==> src/rtl/mem_stage.sv <==
// mem_stage: M-stage memory access FSM with busy/done handshake, wait timeout and halt.
// Optional MEM_ALIGN_CHECK_EN rejects odd addresses with an errM pulse instead of issuing them.
module mem_stage (
    input  logic        clk,
    input  logic        rst,
    input  logic        validM,
    input  logic        memRdM,
    input  logic        memWrtM,
    input  logic        haltM,
    input  logic [15:0] aluFinalM,
    input  logic [15:0] wrtDataM,
    output logic        mem_req,
    output logic        mem_wr,
    output logic [15:0] mem_addr,
    output logic [15:0] mem_wdata,
    input  logic        mem_busy,
    input  logic        mem_done,
    input  logic [15:0] mem_rdata,
    output logic [15:0] memOutM,
    output logic        memValidM,
    output logic        stallM,
    output logic        haltedM,
    output logic        errM,
    output logic [7:0]  timeout_cnt
);
    typedef enum logic [2:0] {IDLE, REQ, WAIT, RESP, HALTED} state_t;
    state_t state, next;
    logic [15:0] addr_q, wdata_q;
    logic wr_q, access, misalign, accept, timeout;
`ifdef MEM_ALIGN_CHECK_EN
    assign misalign = aluFinalM[0];
`else
    assign misalign = 1'b0;
`endif
    // haltM wins over a simultaneous load/store, so it is excluded from access
    assign access  = validM & (memRdM | memWrtM) & ~haltM;
    assign accept  = (state == IDLE) & access & ~misalign;
    assign timeout = (state == WAIT) & ~mem_done & (timeout_cnt == 8'hFF);
    always_comb begin
        next = state;
        case (state)
            IDLE:    next = (validM & haltM) ? HALTED : accept ? REQ : IDLE;
            REQ:     next = mem_busy ? REQ : WAIT;
            WAIT:    next = mem_done ? RESP : timeout ? IDLE : WAIT;
            RESP:    next = IDLE;
            HALTED:  next = HALTED;
            default: next = IDLE;
        endcase
    end
    assign mem_req   = state == REQ;
    assign mem_wr    = wr_q;
    assign mem_addr  = addr_q;
    assign mem_wdata = wdata_q;
    assign stallM    = accept | (state == REQ) | (state == WAIT);
    assign memValidM = (state == RESP) & ~wr_q;
    assign haltedM   = state == HALTED;
    always_ff @(posedge clk or negedge rst) begin
        if (!rst) begin
            state       <= IDLE;
            addr_q      <= '0;
            wdata_q     <= '0;
            wr_q        <= 1'b0;
            memOutM     <= '0;
            timeout_cnt <= '0;
            errM        <= 1'b0;
        end else begin
            state <= next;
            errM  <= timeout | ((state == IDLE) & access & misalign);
            if (accept) begin
                addr_q  <= aluFinalM;
                wdata_q <= wrtDataM;
                wr_q    <= memWrtM;
            end
            if (state == WAIT)
                timeout_cnt <= (mem_done | timeout) ? 8'h00 : timeout_cnt + 8'd1;
            if ((state == WAIT) & mem_done & ~wr_q)
                memOutM <= mem_rdata;
            else if (timeout)
                memOutM <= 16'hFFFF;
        end
    end
endmodule

==> config.mk <==
export PLATFORM = ihp-sg13g2
export DESIGN_NAME = mem_stage
export DESIGN_NICKNAME = d
export VERILOG_FILES = /design/src/rtl/mem_stage.sv
export SDC_FILE = /design/constraint.sdc
export NUM_CORES = 1
export LEC_CHECK = 0
export ABC_AREA = 1
export BUFFER_PORTS_ARGS = -buffer_cell sg13g2_buf_2
export CELL_PAD_IN_SITES_DETAIL_PLACEMENT = 0
export CELL_PAD_IN_SITES_GLOBAL_PLACEMENT = 1
export CORE_MARGIN = 30
export CORE_UTILIZATION = 39
export CTS_CLUSTER_DIAMETER = 150
export DETAILED_ROUTE_END_ITERATION = 10
export HOLD_SLACK_MARGIN = 0.1
export PLACE_DENSITY_LB_ADDON = 0.1
export RECOVER_POWER = 25
export SYNTH_ARGS = -nofsm -noshare
export SYNTH_HDL_FRONTEND = slang
export SYNTH_SLANG_ARGS = --single-unit
export TNS_END_PERCENT = 10
==> constraint.sdc <==
create_clock -name clk -period 1.17 [get_ports clk]
set_input_delay 0.117 -clock clk [delete_from_list [all_inputs] [get_ports clk]]
set_output_delay 0.117 -clock clk [all_outputs]
set_load 0.02 [all_outputs]
==> qor.yml <==
place.gp.congestion: 0.582
r2r_slack_ns: 0.07
slew_headroom_pct: 90.6
synthCells: 209
finalSetupViolations: 0
p_per_area_nw_per_um2: 1110
dr.first_iter.drc_count: 75
wl_per_cell_um: 28.0
layout.nets: 486
grt_overflow: 0
crit_type: "flip-flop to output pin"
clk_latency_ns: 0.32
peakVddDrop_uv: 8090
firstDrtPassIters: 4
syn_area_um2: 4630
path_clk_slew_ns: 0.03
wl_um: 12100
dpl.hpwl_um: 9350
area_growth_syn_to_layout_pct: 55.9
end_kind: "output pin"
hold_path_class: "input pin to flip-flop"
rows: 28
worst_pin_slew_ns: 0.235
syn_avg_cell_area_um2: 22.2
final_util_pct: 62.9
vias: 2122
leakage_nw: 331
h-tree-depth: 4
track_usage_pct: 5.96
status: "finished, violations left"
min_delay_path_depth: 5
pre_cts_ws_ns: 0.0774
grt_pass1_wl_um: 18100
hp-start: "validM"
synthMuxAreaShare_pct: 12.9
yosys.area_share.simple_pct: 17.6
yosysTopAreaCellShare_pct: 64.5
slew_violations: 0
cp.arrival_ns: 1.00
die-area_um2: 28500
die_height_um: 169
antenna_left: 0
clock.fmax_mhz: 896
n_fill_cell: 575
rr_startpoint: "state[2]"
period_share_pct: 95.4
drive_above_1_share_pct: 38.1
min_period_ns: 1.12
synth_area_leaders: "dfrbpq_1 (65%), mux2_1 (13%), nor2_1 (6.1%), nor2_2 (4.9%), nand2_1 (1.7%)"
synth_comb_area_leader: "simple AND/OR/NAND/NOR gates"
holdPathEnd: "state[2]"
clockRootBuffer: "buf_4"
tap_cells: 0
setup_ws_ns: 0.0543
reg2regPathDepth: 8
whs_ns: 0.209
synth_warnings: 1
antenna_found_initial: 0
portBuffers: 117
syn-num-nets: 265
synth_top_area_cell: "dfrbpq_1"
clk_path_buf_depth: 2
synth-compound-area-share_pct: 1.06
yosys.area_share.xor_xnor_pct: 0.940
timing.rr.end: "mem_wdata[3]"
worstPathRequired_ns: 1.05
num_io_pins: 118
startpoint_type: "flip-flop"
numCtsBuffers: 17
core-area_um2: 11500
drv_cap: 0
finClkSkew_ns: 0.00464
cts_sinks: 61
synth_cell_types: 26
viasPerCell: 4.92
ys_seq_area_share_pct: 64.5
grt_pass1_vias: 2494
ys_ff_latch: 61
die_w_um: 169
drc_errors: 0
grt_max_degree: 17
start_util_pct: 40.3
antenna_cells: 0
violations: "max-fanout violations"
cp_max_fo: 4
drv_fanout: 1
cts_tree: "built"
hold_violations: 0
==> sequential cells by signal (all words and copies together) (netlist names) <==
name	cells
mem_addr	16
state	3
errM	1
memOutM	16
timeout_cnt	8
mem_wdata	16
mem_wr	1
==> kinds of logic after synthesis <==
family,Yosys count
and+or+nand+nor,92
DFF,61
muxes,33
buffers and inverters,15
AOI/OAI and AO/OA,5
xor gates and xnor gates,3
==> cell usage after synthesis <==
cell      number
nor2b_1        4
buf_8          1
dfrbpq_1      61
nand3b_1       2
buf_4          1
o21ai_1        1
xnor2_1        2
a21o_1         1
nor4_1         1
nor3_1         5
nand2_1       11
inv_4          2
nor2_2        21
nand4_1        2
nand2_2        1
nor2_1        39
buf_2          5
nand2b_1       1
inv_1          6
a21oi_1        3
nand3_1        2
and3_1         1
nand2b_2       1
mux2_1        33
nor3_2         1
xor2_1         1
==> final cells by class <==
cell class | instances | area (um2) | area share [%]
Sequential cell | 61 | 2990 | 41.5
Timing Repair Buffer | 209 | 2220 | 30.7
Multi-Input combinational cell | 133 | 1540 | 21.3
Clock buffer | 17 | 392 | 5.43
Inverter | 8 | 59.9 | 0.829
Clock inverter | 3 | 16.3 | 0.226
==> power by group <==
group / switching, W / internal [W]
clock network: 0.000559 / 0.00103
logic: 0.00108 / 0.000970
registers: 0.000327 / 0.00405
total: 0.00196 / 0.00606
==> what timing repair did <==
item / 4_1_cts / 5_1_grt
gates resized for setup: 6 / 11
endpoints found under the hold margin: 55 / 0
pin swaps: 0 / 4
hold buffers: 53 / 0
setup buffers: 4 / 5
setup endpoints to repair: 1 / 40
==> worst max-delay path by stage <==
stage	cells after the start	end	startpoint
3_3_place_gp	9	memOutM[0]	state[1]
6_report	6	stallM	state[2]
2_1_floorplan	10	memOutM[10]	state[1]
4_1_cts	6	stallM	state[2]
5_1_grt	8	stallM	memWrtM
3_5_place_dp	9	memOutM[3]	state[1]
==> per-layer routing <==
layer | vias up | global-route usage, % | wire length (um)
Metal3 | 7 | 10.3 | 5700
Metal1 | 1181 | - | -
Metal4 | 0 | 0 | 45
Metal5 | - | 0 | 0
Metal2 | 934 | 13.9 | 6320
==> worst max-delay path: stages (launching register included) <==
cell      delay [ns]
dfrbpq_2        0.19
buf_8           0.08
nor3_2          0.10
nand2_2         0.07
buf_2           0.09
nand3b_1        0.05
buf_2           0.11
==> cells in the final DEF, fill, tap and decap left out, types with 3 or more instances in the layout <==
cell | netlist | layout
a21oi_1 | 3 | 3
buf_1 | 0 | 46
buf_2 | 5 | 108
buf_8 | 1 | 17
dfrbpq_1 | 61 | 58
dfrbpq_2 | 0 | 3
dlygate4sd3_1 | 0 | 53
inv_1 | 6 | 8
inv_4 | 2 | 3
mux2_1 | 33 | 33
nand2_1 | 11 | 9
nand2_2 | 1 | 3
nor2_1 | 39 | 38
nor2_2 | 21 | 22
nor2b_1 | 4 | 3
nor3_2 | 1 | 4
==> through the flow <==
stage	std cells	instance area (um2)	total power (W)	TNS, ns
after floorplan	209	4630	0.00539	0
after global placement	349	5840	0.00643	0
after detailed placement	349	5840	0.00643	0
after CTS	426	7160	0.00817	0
after global routing	431	7220	0.00843	-0.00577
final	431	7220	0.00802	0
(Power assumes the default switching activity.)
